==> src/rtl/q4_mem_stage.sv <==
// Q4 memory-access stage: issues one load/store per memory op on the data bus, formats load/store data,
// and stalls upstream until the access completes. Optional macro: MISALIGN_TRAP_EN (trap misaligned halfword/word).
package q4_mem_pkg;
  typedef struct packed {
    logic mem_read;
    logic mem_write;
    logic reg_write;
    logic mem_to_reg;
  } ctrl_t;

  typedef struct packed {
    logic [31:0] insn;
    logic [31:0] alu_out;
    logic [31:0] rs2_data;
    logic [4:0]  reg_wr_port;
    ctrl_t       ctrl;
  } q3q4_t;

  typedef struct packed {
    logic [31:0] insn;
    logic [31:0] alu_out;
    logic [31:0] mem_rdata;
    logic [4:0]  reg_wr_port;
    ctrl_t       ctrl;
  } q4q5_t;
endpackage

module q4_mem_stage
  import q4_mem_pkg::*;
#(
  parameter int XLEN = 32
) (
  input  logic            i_clk,
  input  logic            i_rst_n,
  input  q3q4_t           i_q3q4,
  output q4q5_t           o_q4q5,
  output logic            o_stall,
  output logic            o_dmem_req,
  output logic            o_dmem_we,
  output logic [XLEN-1:0] o_dmem_addr,
  output logic [3:0]      o_dmem_be,
  output logic [XLEN-1:0] o_dmem_wdata,
  input  logic            i_dmem_gnt,
  input  logic            i_dmem_rvalid,
  input  logic [XLEN-1:0] i_dmem_rdata,
  output logic            o_misalign
);

  // state  | meaning
  // IDLE   | pass-through; a memory op latches its bus fields here
  // REQ    | request on the bus, fields held until grant
  // WAIT   | load granted, waiting for rvalid
  // DONE   | latched result presented for one cycle
  typedef enum logic [1:0] {S_IDLE, S_REQ, S_WAIT, S_DONE} state_t;

  state_t      r_state;
  logic        r_req;
  logic        r_we;
  logic [31:0] r_addr;
  logic [3:0]  r_be;
  logic [31:0] r_wdata;
  logic [31:0] r_rdata;
  logic        r_is_b;
  logic        r_is_h;
  logic        r_uns;
  logic [1:0]  r_off;
  logic        r_misalign;
  logic [31:0] r_insn;
  logic [31:0] r_alu;
  logic [4:0]  r_rd;
  ctrl_t       r_ctrl;

  logic        w_memop;
  logic        w_we;
  logic [2:0]  w_f3;
  logic [1:0]  w_off;
  logic        w_is_b;
  logic        w_is_h;
  logic [6:0]  w_mask;
  logic [6:0]  w_be_shift;
  logic [3:0]  w_be;
  logic [31:0] w_wdata;
  logic        w_mis;
  logic [31:0] w_rshift;
  logic [7:0]  w_byte;
  logic [15:0] w_half;
  logic [31:0] w_fmt;

  // Undefined funct3 values fall through to the word form.
  always_comb begin
    w_memop = i_q3q4.ctrl.mem_read | i_q3q4.ctrl.mem_write;
    w_we    = i_q3q4.ctrl.mem_write;
    w_f3    = i_q3q4.insn[14:12];
    w_off   = i_q3q4.alu_out[1:0];
    w_is_b  = (w_f3 == 3'b000) | (!w_we & (w_f3 == 3'b100));
    w_is_h  = (w_f3 == 3'b001) | (!w_we & (w_f3 == 3'b101));
    w_mask  = w_is_b ? 7'b000_0001 : (w_is_h ? 7'b000_0011 : 7'b000_1111);
    w_be_shift = w_mask << w_off;
    w_be    = w_we ? w_be_shift[3:0] : 4'b1111;
    if (w_is_b)
      w_wdata = {4{i_q3q4.rs2_data[7:0]}};
    else if (w_is_h)
      w_wdata = w_off[0] ? ({16'b0, i_q3q4.rs2_data[15:0]} << {w_off, 3'b000})
                         : {2{i_q3q4.rs2_data[15:0]}};
    else
      w_wdata = i_q3q4.rs2_data << {w_off, 3'b000};
`ifdef MISALIGN_TRAP_EN
    w_mis = (w_is_h & w_off[0]) | (!w_is_b & !w_is_h & (w_off != 2'b00));
`else
    w_mis = 1'b0;
`endif
  end

  always_comb begin
    w_rshift = i_dmem_rdata >> {r_off, 3'b000};
    w_byte   = w_rshift[7:0];
    w_half   = r_off[1] ? i_dmem_rdata[31:16] : i_dmem_rdata[15:0];
    if (r_is_b)
      w_fmt = {{24{!r_uns & w_byte[7]}}, w_byte};
    else if (r_is_h)
      w_fmt = {{16{!r_uns & w_half[15]}}, w_half};
    else
      w_fmt = i_dmem_rdata;
  end

  always_ff @(posedge i_clk) begin
    if (!i_rst_n) begin
      r_state    <= S_IDLE;
      r_req      <= 1'b0;
      r_we       <= 1'b0;
      r_addr     <= '0;
      r_be       <= '0;
      r_wdata    <= '0;
      r_rdata    <= '0;
      r_is_b     <= 1'b0;
      r_is_h     <= 1'b0;
      r_uns      <= 1'b0;
      r_off      <= '0;
      r_misalign <= 1'b0;
      r_insn     <= '0;
      r_alu      <= '0;
      r_rd       <= '0;
      r_ctrl     <= '0;
    end else begin
      r_misalign <= 1'b0;
      case (r_state)
        S_IDLE: begin
          if (w_memop) begin
            r_insn  <= i_q3q4.insn;
            r_alu   <= i_q3q4.alu_out;
            r_rd    <= i_q3q4.reg_wr_port;
            r_ctrl  <= i_q3q4.ctrl;
            r_we    <= w_we;
            r_is_b  <= w_is_b;
            r_is_h  <= w_is_h;
            r_uns   <= w_f3[2];
            r_off   <= w_off;
            r_rdata <= '0;
            if (w_mis) begin
              r_misalign <= 1'b1;
              r_state    <= S_DONE;
            end else begin
              r_req   <= 1'b1;
              r_addr  <= {i_q3q4.alu_out[31:2], 2'b00};
              r_be    <= w_be;
              r_wdata <= w_wdata;
              r_state <= S_REQ;
            end
          end
        end
        S_REQ: begin
          if (i_dmem_gnt) begin
            r_req <= 1'b0;
            if (r_we) begin
              r_state <= S_DONE;
            end else if (i_dmem_rvalid) begin
              r_rdata <= w_fmt;
              r_state <= S_DONE;
            end else begin
              r_state <= S_WAIT;
            end
          end
        end
        S_WAIT: begin
          if (i_dmem_rvalid) begin
            r_rdata <= w_fmt;
            r_state <= S_DONE;
          end
        end
        S_DONE:  r_state <= S_IDLE;
        default: r_state <= S_IDLE;
      endcase
    end
  end

  always_comb begin
    o_stall = ((r_state == S_IDLE) & w_memop) | (r_state == S_REQ) | (r_state == S_WAIT);
    if (r_state == S_IDLE) begin
      o_q4q5.insn        = i_q3q4.insn;
      o_q4q5.alu_out     = i_q3q4.alu_out;
      o_q4q5.mem_rdata   = '0;
      o_q4q5.reg_wr_port = i_q3q4.reg_wr_port;
      o_q4q5.ctrl        = i_q3q4.ctrl;
    end else begin
      o_q4q5.insn        = r_insn;
      o_q4q5.alu_out     = r_alu;
      o_q4q5.mem_rdata   = r_rdata;
      o_q4q5.reg_wr_port = r_rd;
      o_q4q5.ctrl        = r_ctrl;
    end
  end

  assign o_dmem_req   = r_req;
  assign o_dmem_we    = r_we & r_req;
  assign o_dmem_addr  = r_addr;
  assign o_dmem_be    = r_be;
  assign o_dmem_wdata = r_wdata;
  assign o_misalign   = r_misalign;

endmodule

==> config.mk <==
export PLATFORM = asap7
export DESIGN_NAME = q4_mem_stage
export DESIGN_NICKNAME = d
export VERILOG_FILES = /design/src/rtl/q4_mem_stage.sv
export SDC_FILE = /design/constraint.sdc
export NUM_CORES = 1
export LEC_CHECK = 0
export ABC_AREA = 1
export ABC_CLOCK_PERIOD_IN_PS = 330
export BUFFER_PORTS_ARGS = -buffer_cell BUFx2_ASAP7_75t_R
export CORE_MARGIN = 1.2
export CORE_UTILIZATION = 25
export CORNER = TC
export DETAILED_ROUTE_END_ITERATION = 6
export PLACE_DENSITY = 0.46
export SYNTH_ARGS = -nofsm -noshare
export SYNTH_HDL_FRONTEND = slang
export SYNTH_SLANG_ARGS = --single-unit
==> constraint.sdc <==
# times in ps, capacitances in fF
create_clock -name i_clk -period 330 [get_ports i_clk]
set_input_delay 82.5 -clock i_clk [delete_from_list [all_inputs] [get_ports i_clk]]
set_output_delay 82.5 -clock i_clk [all_outputs]
set_load 10 [all_outputs]
==> key figures, run 1 <==
Routing
  • DR vias/cell: 6.91
  • Post-route DRC: 0
  • DRT Pass-1 Iters: 3
  • Routed Antenna Nets: 0
  • M3 WL: ~2100 um
  • Via Count: around 12000
  • Initial DRC Count: around 200
  • Wl on M2: roughly 1900 um
  • M4 wire length: 371 um
  • Wire per inst: 2.69 um
  • Detailed Route WL: 4680 um

Worst hold path
  • Hold Crit Depth: 2
  • Hold_sp: i_q3q4[52]
  • Min-delay worst type: input port to flip-flop
  • Hold EP: r_alu[11]

CTS
  • Worst-path clk slew: roughly 14 ps
  • # hold bufs at CTS: 0
  • H-tree levels: 4
  • Num CTS Buffers: 17
  • Clock latency on the worst-skew pair: around 85 ps
  • Worst-case clock buffer depth: 2
  • CTS tree: done
  • Root Driver: BUFx8
  • Clock Sinks: ~150

Power and ir drop
  • Total power: 2990 uW
  • PD cells: 15700 nW/um2
  • Lkg Pwr: about 0.18 uW
  • Max VDD drop: 0.00422 V

Die
  • Die X: 26.5 um
  • Starting Density: 0.254
  • Total core area: 571 um2
  • Die Area: 703 um2
  • Row count: 88
  • Die Height: 26.5 um
  • Num ports: 318

Yosys
  • Seq cells post-synth: 146
  • YS warnings: 1
  • Mapped Cells: 1282
  • Seq/Total Area, Yosys: 0.293
  • Netlist cell types: 33
  • Synth area leader: DFFHQNx1
  • Mapped Area: 145 um2
  • Mean Syn Cell Area: 0.113 um2
  • Synth area leaders: DFFHQNx1 (29%), OA21x2 (14%), AOI21x1 (9.2%)
  • Share of the synthesized area in the top cell type: 0.293

Timing
  • Fmax: 2.50 GHz
  • Final period util: 1.21
  • Setup slack after layout: -69.7 ps
  • Post-Route Skew: 11.4 ps
  • Endpoints failing setup: 106
  • Hold Vio Cnt, Final: 0
  • Slew Limit Fails: 0
  • Max_slew headroom: 0.464
  • Period minus WS final: around 400 ps
  • RSZ-0062 raised after global routing: true
  • Actual slew at the worst max-slew pin: 172 ps

Cells and area
  • Fin nets: 1691
  • Area of the multi-input gates: 84.2 um2
  • Reg area: between 40 and 50 um2
  • Most frequent cells in the layout: BUFx2 (208), OA21x2 (194), INVx1 (186)
  • # diodes: 0
  • Layout area overhead: 30.7%
  • Fraction of layout cells with a size suffix above 1: 0.450
  • Commonest non-fill, non-tap cell in the layout: BUFx2
  • Post-route cell area: 190 um2
  • Fin cells: 1739
  • Fillers: 2804

Place
  • Post-DP HPWL: 3390 um
  • Post-DP Area: 168 um2
  • Placed cells: 1692
  • Port Buffer Count: 314
  • Final RePlAce weighted congestion: 0.544

GRT
  • First-pass GRT wire length: 6830 um
  • Vias in the first global route: 11300
  • All-Layer GR Usage: 0.0798
  • Largest net degree at the start of global routing: 103
  • Grt ovf: 0

Worst setup path
  • R2R Setup Slk: 17 ps
  • CP Launch Type: flip-flop
  • Req. time, crit path: 248 ps
  • RR Endpoint: r_rdata[20]
  • Critical Path AT: 317 ps
  • Worst r2r src: r_state[1]
  • Setup crit end kind: output port
  • Worst Reg-to-Reg Cells: 10
  • Crit Path Max Fanout: 35
  • Critical path class: flip-flop to output port
  • Worst Setup SP: r_state[0]

Run status
  • Outcome: finished with violations
  • Failing checks: setup timing

Flow run
  • Max-cap check violation count: 0
layout make-up:
type / instances / area share
Clock buffer: 26 / 0.0412
Tap cell: 176 / 0.0270
Timing Repair Buffer: 382 / 0.214
Sequential cell: 146 / 0.224
Inverter: 196 / 0.0465
Clock inverter: 6 / 0.00276
Multi-Input combinational cell: 804 / 0.443
Tie cell: 3 / 0.000691
cells in the mapped netlist (all sizes together):
master,n
XNOR2,1
DFFHQN,146
AOI221,1
TIELO,1
AND2,16
NAND2,107
INV,196
NAND3,2
OR2,2
OR3,2
AND4,1
AOI211,1
BUF,135
AND3,79
AO22,1
OAI21,90
AOI21,115
AO221,1
AO21,112
OAI22,1
NOR2,70
AOI22,7
NOR3,1
OA21,194
worst max path at each step:
stage,endpoint,slack (ps)
detailed placement,r_rdata[7],13
global route,o_q4q5[31],-74
floorplan,o_q4q5[0],6
CTS,o_q4q5[50],-39
finish,o_q4q5[34],-70
global placement,o_q4q5[7],17
metrics by stage:
step / hold slack [ps] / setup TNS (ps) / setup WS (ps) / utilization
global route: 8.07 / -5077 / -73.8 / 0.333
finish: 17.5 / -3775 / -69.7 / 0.333
floorplan: 56.7 / 0 / 6.45 / -
CTS: 16.7 / -3489 / -38.9 / 0.328
detailed placement: 59.6 / 0 / 12.7 / 0.295
global placement: 60.0 / 0 / 16.6 / 0.295
repair_timing:
| item | 4_1_cts | 5_1_grt |
|---|---|---|
| gates resized for setup | 342 | 45 |
| pin swaps | 53 | 25 |
| gates cloned | 5 | 2 |
| setup buffers | 4 | 4 |
| endpoints found under the setup margin | 106 | 145 |
state kept, by name, indices dropped and copies added, names as in the netlist:
signal        flops
o_dmem_be         4
o_dmem_req        1
o_dmem_wdata     32
r_alu            31
r_ctrl            4
r_insn           32
r_is_b            1
r_is_h            1
r_off             1
r_rd              5
r_rdata          32
r_state           2
kinds of logic (layout without fill, tap and decap cells):
| kind of cell | Yosys count | after routing | synth area share |
|---|---|---|---|
| compound gates | 523 | 523 | 0.381 |
| buf+inv | 331 | 610 | 0.137 |
| simple gates | 280 | 280 | 0.188 |
| flops | 146 | 146 | 0.293 |
| other cells | 1 | 3 | 0.000301 |
| xor+xnor | 1 | 1 | 0.00110 |
routing by layer:
metal | up-vias | part of all wire | global-route usage
M5 | 0 | 0.064 | 0.0354
M7 | - | 0 | 0
M3 | 629 | 0.45 | 0.147
M6 | 0 | 0 | 0
M1 | 4679 | - | -
M2 | 6481 | 0.41 | 0.178
M4 | 219 | 0.079 | 0.0325
critical path, cell delays in order, from the launching register on:
cell	delay (ps)
DFFHQNx2	70
AND2x4	33
BUFx16f	27
NOR2x2	26
BUFx6f	29
report_power, final:
group	internal (uW)	switching [uW]
logic	569	937
clock network	514	260
registers	660	45.1
Power figures use the tool's default switching activity.
==> run 2, diff against run 1 <==
- REMOVE_ABC_BUFFERS: default -> 1
==> run 2 against run 1 <==
The run still ends with setup timing unresolved. Sequential cell count did not move. Clock power fell by 8.1%. Cell count rose by 0.98%. Combinational power rose by 3%.
==> key figures, run 2 (synthesized netlist as in run 1, its figures left out) <==
Timing
  • Actual slew at the worst max-slew pin: 155 ps (was 172 ps)
  • Slew Limit Fails: 0 (unchanged)
  • Final period util: 1.12 (was 1.21)
  • Post-Route Skew: 10.8 ps (was 11.4 ps)
  • Setup TNS: -3170 ps (was -3775 ps)
  • Setup slack after layout: -39.6 ps (was -69.7 ps)
  • Endpoints failing setup: 106 (unchanged)
  • Max_slew headroom: 0.515 (was 0.464)
  • Period minus WS final: 370 ps (was 400 ps)
  • Hold Vio Cnt, Final: 0 (unchanged)
  • RSZ-0062 raised after global routing: true (unchanged)
  • Fmax: 2.71 GHz (was 2.50 GHz)

Cells and area
  • Fraction of layout cells with a size suffix above 1: 0.463 (was 0.450)
  • # diodes: 0 (unchanged)
  • Fin cells: 1756 (was 1739)
  • Most frequent cells in the layout: BUFx2 (209), OA21x2 (194), INVx1 (186) (was BUFx2 (208), OA21x2 (194), INVx1 (186))
  • Fin nets: 1708 (was 1691)
  • Commonest non-fill, non-tap cell in the layout: BUFx2 (unchanged)
  • Fillers: 2768 (was 2804)
  • Post-route cell area: 193 um2 (was 190 um2)
  • Layout area overhead: 32.9% (was 30.7%)

Worst setup path
  • RR Endpoint: o_dmem_wdata[22] (was r_rdata[20])
  • Critical path class: flip-flop to output port (unchanged)
  • R2R Setup Slk: 5 ps (was 17 ps)
  • Worst r2r src: r_state[0] (was r_state[1])
  • Crit Path Max Fanout: 17 (was 35)
  • Req. time, crit path: 248 ps (about the same)
  • Worst Reg-to-Reg Cells: 10 (unchanged)
  • CP Launch Type: flip-flop (unchanged)
  • Critical Path AT: 287 ps (was 317 ps)
  • Setup crit end kind: output port (unchanged)

Die
  • Num ports: 318 (unchanged)
  • Total core area: 571 um2 (unchanged)
  • Die Area: 703 um2 (unchanged)
  • Die Height: 26.5 um (unchanged)
  • Row count: 88 (unchanged)
  • Die X: 26.5 um (unchanged)
  • Starting Density: 0.254 (unchanged)

GRT
  • Vias in the first global route: 11300 (about the same)
  • First-pass GRT wire length: 6700 um (was 6830 um)
  • Largest net degree at the start of global routing: 63 (was 103)
  • Grt ovf: 0 (unchanged)
  • All-Layer GR Usage: 0.0783 (was 0.0798)

Routing
  • Wire per inst: 2.67 um (was 2.69 um)
  • Initial DRC Count: 152 (was 205)
  • DR vias/cell: 6.91 (about the same)
  • Routed Antenna Nets: 0 (unchanged)
  • Post-route DRC: 0 (unchanged)
  • Detailed Route WL: 4690 um (was 4680 um)
  • DRT Pass-1 Iters: 4 (was 3)
  • Via Count: 12100 (was 12000)

CTS
  • Clock latency on the worst-skew pair: 86 ps (was 85 ps)
  • Worst-path clk slew: 15 ps (was 14 ps)
  • Worst-case clock buffer depth: 2 (unchanged)
  • Clock Sinks: 146 (unchanged)
  • H-tree levels: 4 (unchanged)
  • CTS tree: done (unchanged)
  • Num CTS Buffers: 17 (unchanged)
  • # hold bufs at CTS: 0 (unchanged)
  • Root Driver: BUFx8 (unchanged)

Power and ir drop
  • Lkg Pwr: 0.187 uW (was 0.184 uW)
  • Total power: 2960 uW (was 2990 uW)
  • PD cells: 15300 nW/um2 (was 15700 nW/um2)
  • Max VDD drop: 0.00406 V (was 0.00422 V)

Run status
  • Outcome: finished with violations (unchanged)
  • Failing checks: setup timing (unchanged)

Place
  • Placed cells: 1697 (was 1692)
  • Post-DP Area: 169 um2 (was 168 um2)
  • Final RePlAce weighted congestion: 0.552 (was 0.544)
  • Post-DP HPWL: 3390 um (about the same)
  • Port Buffer Count: 314 (unchanged)

Flow run
  • Max-cap check violation count: 0 (unchanged)

Worst hold path
  • Hold_sp: i_q3q4[26] (was i_q3q4[52])
  • Hold EP: o_dmem_wdata[17] (was r_alu[11])
  • Hold Crit Depth: 3 (was 2)
  • Min-delay worst type: input port to flip-flop (unchanged)
==> run 2: changes by cell type in the layout (fill, tap and decap cells not counted), sizes merged <==
cell,delta
INV,+2
BUF,+10
CKINVDC,+5
==> run 2: cell type report <==
type	instances	area, um2	share of cell area
tap	176	5.13	0.0266
tie	3	0.131	0.000680
clock buffer	19	5.95	0.0308
multi-input combinational	804	84.8	0.439
inverter	196	8.81	0.0456
clock inverter	13	2.58	0.0134
timing repair buffer	399	43.1	0.223
sequential	146	42.6	0.221
==> run 2: how the worst max path moves through the flow <==
stage	startpoint	to	slack, ps	cells past startpoint
global placement	r_state[1]	o_q4q5[8]	21	5
global route	r_state[0]	o_q4q5[3]	-49	5
CTS	r_state[1]	o_q4q5[83]	-40	5
floorplan	r_state[0]	o_stall	-666	5
detailed placement	r_state[1]	o_q4q5[52]	19	5
finish	r_state[1]	o_q4q5[49]	-40	5
==> run 2: timing repair <==
action | in CTS | in global routing
pin swaps | 51 | 15
gates cloned | 6 | 5
setup endpoints to repair | 106 | 106
resized for setup | 364 | 36
setup buffers | 4 | 12
==> run 2: per-stage QoR <==
stage,hold WS (ps),util,worst slack [ps]
final,14.0,0.338,-39.6
after CTS,11.3,0.332,-39.6
after global routing,11.0,0.338,-49.2
after detailed placement,60.3,0.296,18.9
after floorplan,57.5,-,-666
after global placement,60.4,0.296,20.7
==> run 2: worst max-delay path, stage by stage, from the launching register on <==
cell,delay (ps)
DFFHQNx2,64
BUFx6f,29
BUFx24,29
AND3x1,22
AO21x1,25
BUFx6f,24
==> run 2: report_power, final <==
part           switching [uW]  total (uW)  internal [uW]
registers                43.8         703            659
logic                     951        1550            596
clock network             295         711            416
==> run 2: routing by layer <==
metal | share of wire | track usage | wire (um)
M5 | 0.054 | 0.0298 | 251
M3 | 0.44 | 0.145 | 2070
M7 | 0 | 0 | 0
M4 | 0.085 | 0.0345 | 399
M6 | 0 | 0 | 0
M2 | 0.42 | 0.175 | 1960
==> run 3, diff against run 2 <==
- CELL_PAD_IN_SITES_DETAIL_PLACEMENT: default -> 0
- CELL_PAD_IN_SITES_GLOBAL_PLACEMENT: default -> 1
- PLACE_DENSITY: 0.46 -> 0.56
- SLEW_MARGIN: default -> 20
==> run 3 against run 2 <==
The run still ends with setup timing unresolved. Design area grew 0.16%. Critical endpoint is now o_q4q5[104]. Core utilization grew 0.054 points. Largest power group unchanged. Highest routed layer unchanged. Combinational power is essentially flat. Cell count is 0.57% higher. Clock power increased by 3.0%. Wire length rose by 2.4%. Via count hardly changed.
==> key figures, run 3 (synthesized netlist as in run 1, its figures left out) <==
Timing
  • Slew Limit Fails: 0 (unchanged)
  • Hold Vio Cnt, Final: 0 (unchanged)
  • Setup slack after layout: -43.4 ps (was -39.6 ps)
  • Period minus WS final: 373 ps (was 370 ps)
  • Setup TNS: -3602 ps (was -3170 ps)
  • Fmax: 2.68 GHz (was 2.71 GHz)
  • RSZ-0062 raised after global routing: true (unchanged)
  • Post-Route Skew: 25.4 ps (was 10.8 ps)
  • Actual slew at the worst max-slew pin: 135 ps (was 155 ps)
  • Hold_ws: 13.1 ps (was 14.0 ps)
  • Max_slew headroom: 0.577 (was 0.515)
  • Endpoints failing setup: 106 (unchanged)
  • Final period util: 1.13 (was 1.12)

Worst hold path
  • Min-delay worst type: input port to flip-flop (unchanged)
  • Hold Crit Depth: 3 (unchanged)

Worst setup path
  • Crit Path Max Fanout: 38 (was 17)
  • CP Launch Type: flip-flop (unchanged)
  • Critical Path AT: 291 ps (was 287 ps)
  • Critical path class: flip-flop to output port (unchanged)
  • Setup crit end kind: output port (unchanged)
  • Worst Reg-to-Reg Cells: 9 (was 10)
  • Req. time, crit path: 248 ps (about the same)

GRT
  • First-pass GRT wire length: 6870 um (was 6700 um)
  • All-Layer GR Usage: 0.0806 (was 0.0783)
  • Vias in the first global route: 11500 (was 11300)
  • Largest net degree at the start of global routing: 45 (was 63)
  • Grt ovf: 0 (unchanged)

Cells and area
  • Fillers: 2818 (was 2768)
  • Layout area overhead: 33.1% (was 32.9%)
  • Reg area: 42.6 um2 (unchanged)
  • Commonest non-fill, non-tap cell in the layout: BUFx2 (unchanged)
  • Most frequent cells in the layout: BUFx2 (209), OA21x2 (194), INVx1 (186) (unchanged)
  • Fraction of layout cells with a size suffix above 1: 0.464 (was 0.463)
  • Fin nets: 1718 (was 1708)
  • Area of the multi-input gates: 84.7 um2 (was 84.8 um2)
  • # diodes: 0 (unchanged)

Routing
  • Detailed Route WL: 4800 um (was 4690 um)
  • Routed Antenna Nets: 0 (unchanged)
  • Post-route DRC: 0 (unchanged)
  • Initial DRC Count: 130 (was 152)
  • DRT Pass-1 Iters: 4 (unchanged)
  • Wire per inst: 2.72 um (was 2.67 um)
  • Via Count: 12100 (about the same)
  • DR vias/cell: 6.87 (was 6.91)

Run status
  • Failing checks: setup timing (unchanged)
  • Outcome: finished with violations (unchanged)

Die
  • Die X: 26.5 um (unchanged)
  • Starting Density: 0.254 (unchanged)
  • Total core area: 571 um2 (unchanged)
  • Die Height: 26.5 um (unchanged)
  • Row count: 88 (unchanged)
  • Num ports: 318 (unchanged)
  • Die Area: 703 um2 (unchanged)

Place
  • Final RePlAce weighted congestion: 0.539 (was 0.552)
  • Post-DP HPWL: 3460 um (was 3390 um)
  • Setup WS pre-CTS: 13.1 ps (was 18.9 ps)
  • Port Buffer Count: 314 (unchanged)

Power and ir drop
  • Max VDD drop: 0.00389 V (was 0.00406 V)
  • PD cells: 15500 nW/um2 (was 15300 nW/um2)
  • Lkg Pwr: 0.188 uW (was 0.187 uW)

CTS
  • Num CTS Buffers: 17 (unchanged)
  • H-tree levels: 4 (unchanged)
  • Clock Sinks: 146 (unchanged)
  • Clock latency on the worst-skew pair: 98 ps (was 86 ps)
  • Worst-case clock buffer depth: 2 (unchanged)
  • Root Driver: BUFx8 (unchanged)
  • CTS tree: done (unchanged)
  • Worst-path clk slew: 15 ps (about the same)

Flow run
  • Max-cap check violation count: 0 (unchanged)
run 3: final cells by class:
type	instances	share of cell area
repair buffers	409	0.226
flip-flops and latches	146	0.220
clock inverters	10	0.00724
well taps	176	0.0265
multi-input cells	804	0.438
tie cells	3	0.000679
inverters	196	0.0457
clock buffers	22	0.0352
run 3: timing repair:
action,4_1_cts,5_1_grt
setup endpoints to repair,106,107
hold buffers,0,0
cloned,5,6
pin swaps,19,27
gates resized for setup,304,100
setup buffers,4,17
hold endpoints to repair,0,0
run 3: path summary, 6_finish.rpt:
path / startpoint / end / slack [ps]
max: r_state[1] / o_q4q5[104] / -43
min: i_q3q4[29] / o_dmem_wdata[20] / 13
max reg2reg: r_state[1] / r_alu[6] / 16
min reg2reg: o_dmem_be[0] / o_dmem_be[0] / 62
run 3: through the flow:
step                      utilization  power (uW)  instance area (um2)  std cells
after detailed placement        0.297        2060                  169       1702
after global placement          0.297        2060                  169       1702
final                           0.339        3000                  193       1766
after global routing            0.339        3090                  193       1766
after floorplan                     -        1740                  134       1149
after CTS                       0.328        2920                  187       1743
run 3: critical path, stage by stage, from the launching register on:
cell	delay (ps)
DFFHQNx2	70
BUFx3	30
BUFx16f	26
AND3x1	25
AO21x1	25
BUFx6f	24
run 3: metal layers:
layer,up-vias,track usage,routed length [um]
M7,-,0,0
M5,0,0.0375,310
M3,640,0.153,2170
M6,0,0,0
M4,215,0.0348,403
M2,6544,0.171,1910
M1,4733,-,-
run 3: report_power, final:
group          switching [uW]  leakage (uW)  internal, uW
Clock                     270        0.0120           462
Combinational             955         0.143           603
Sequential               45.8        0.0331           659
Total                    1270         0.188          1720
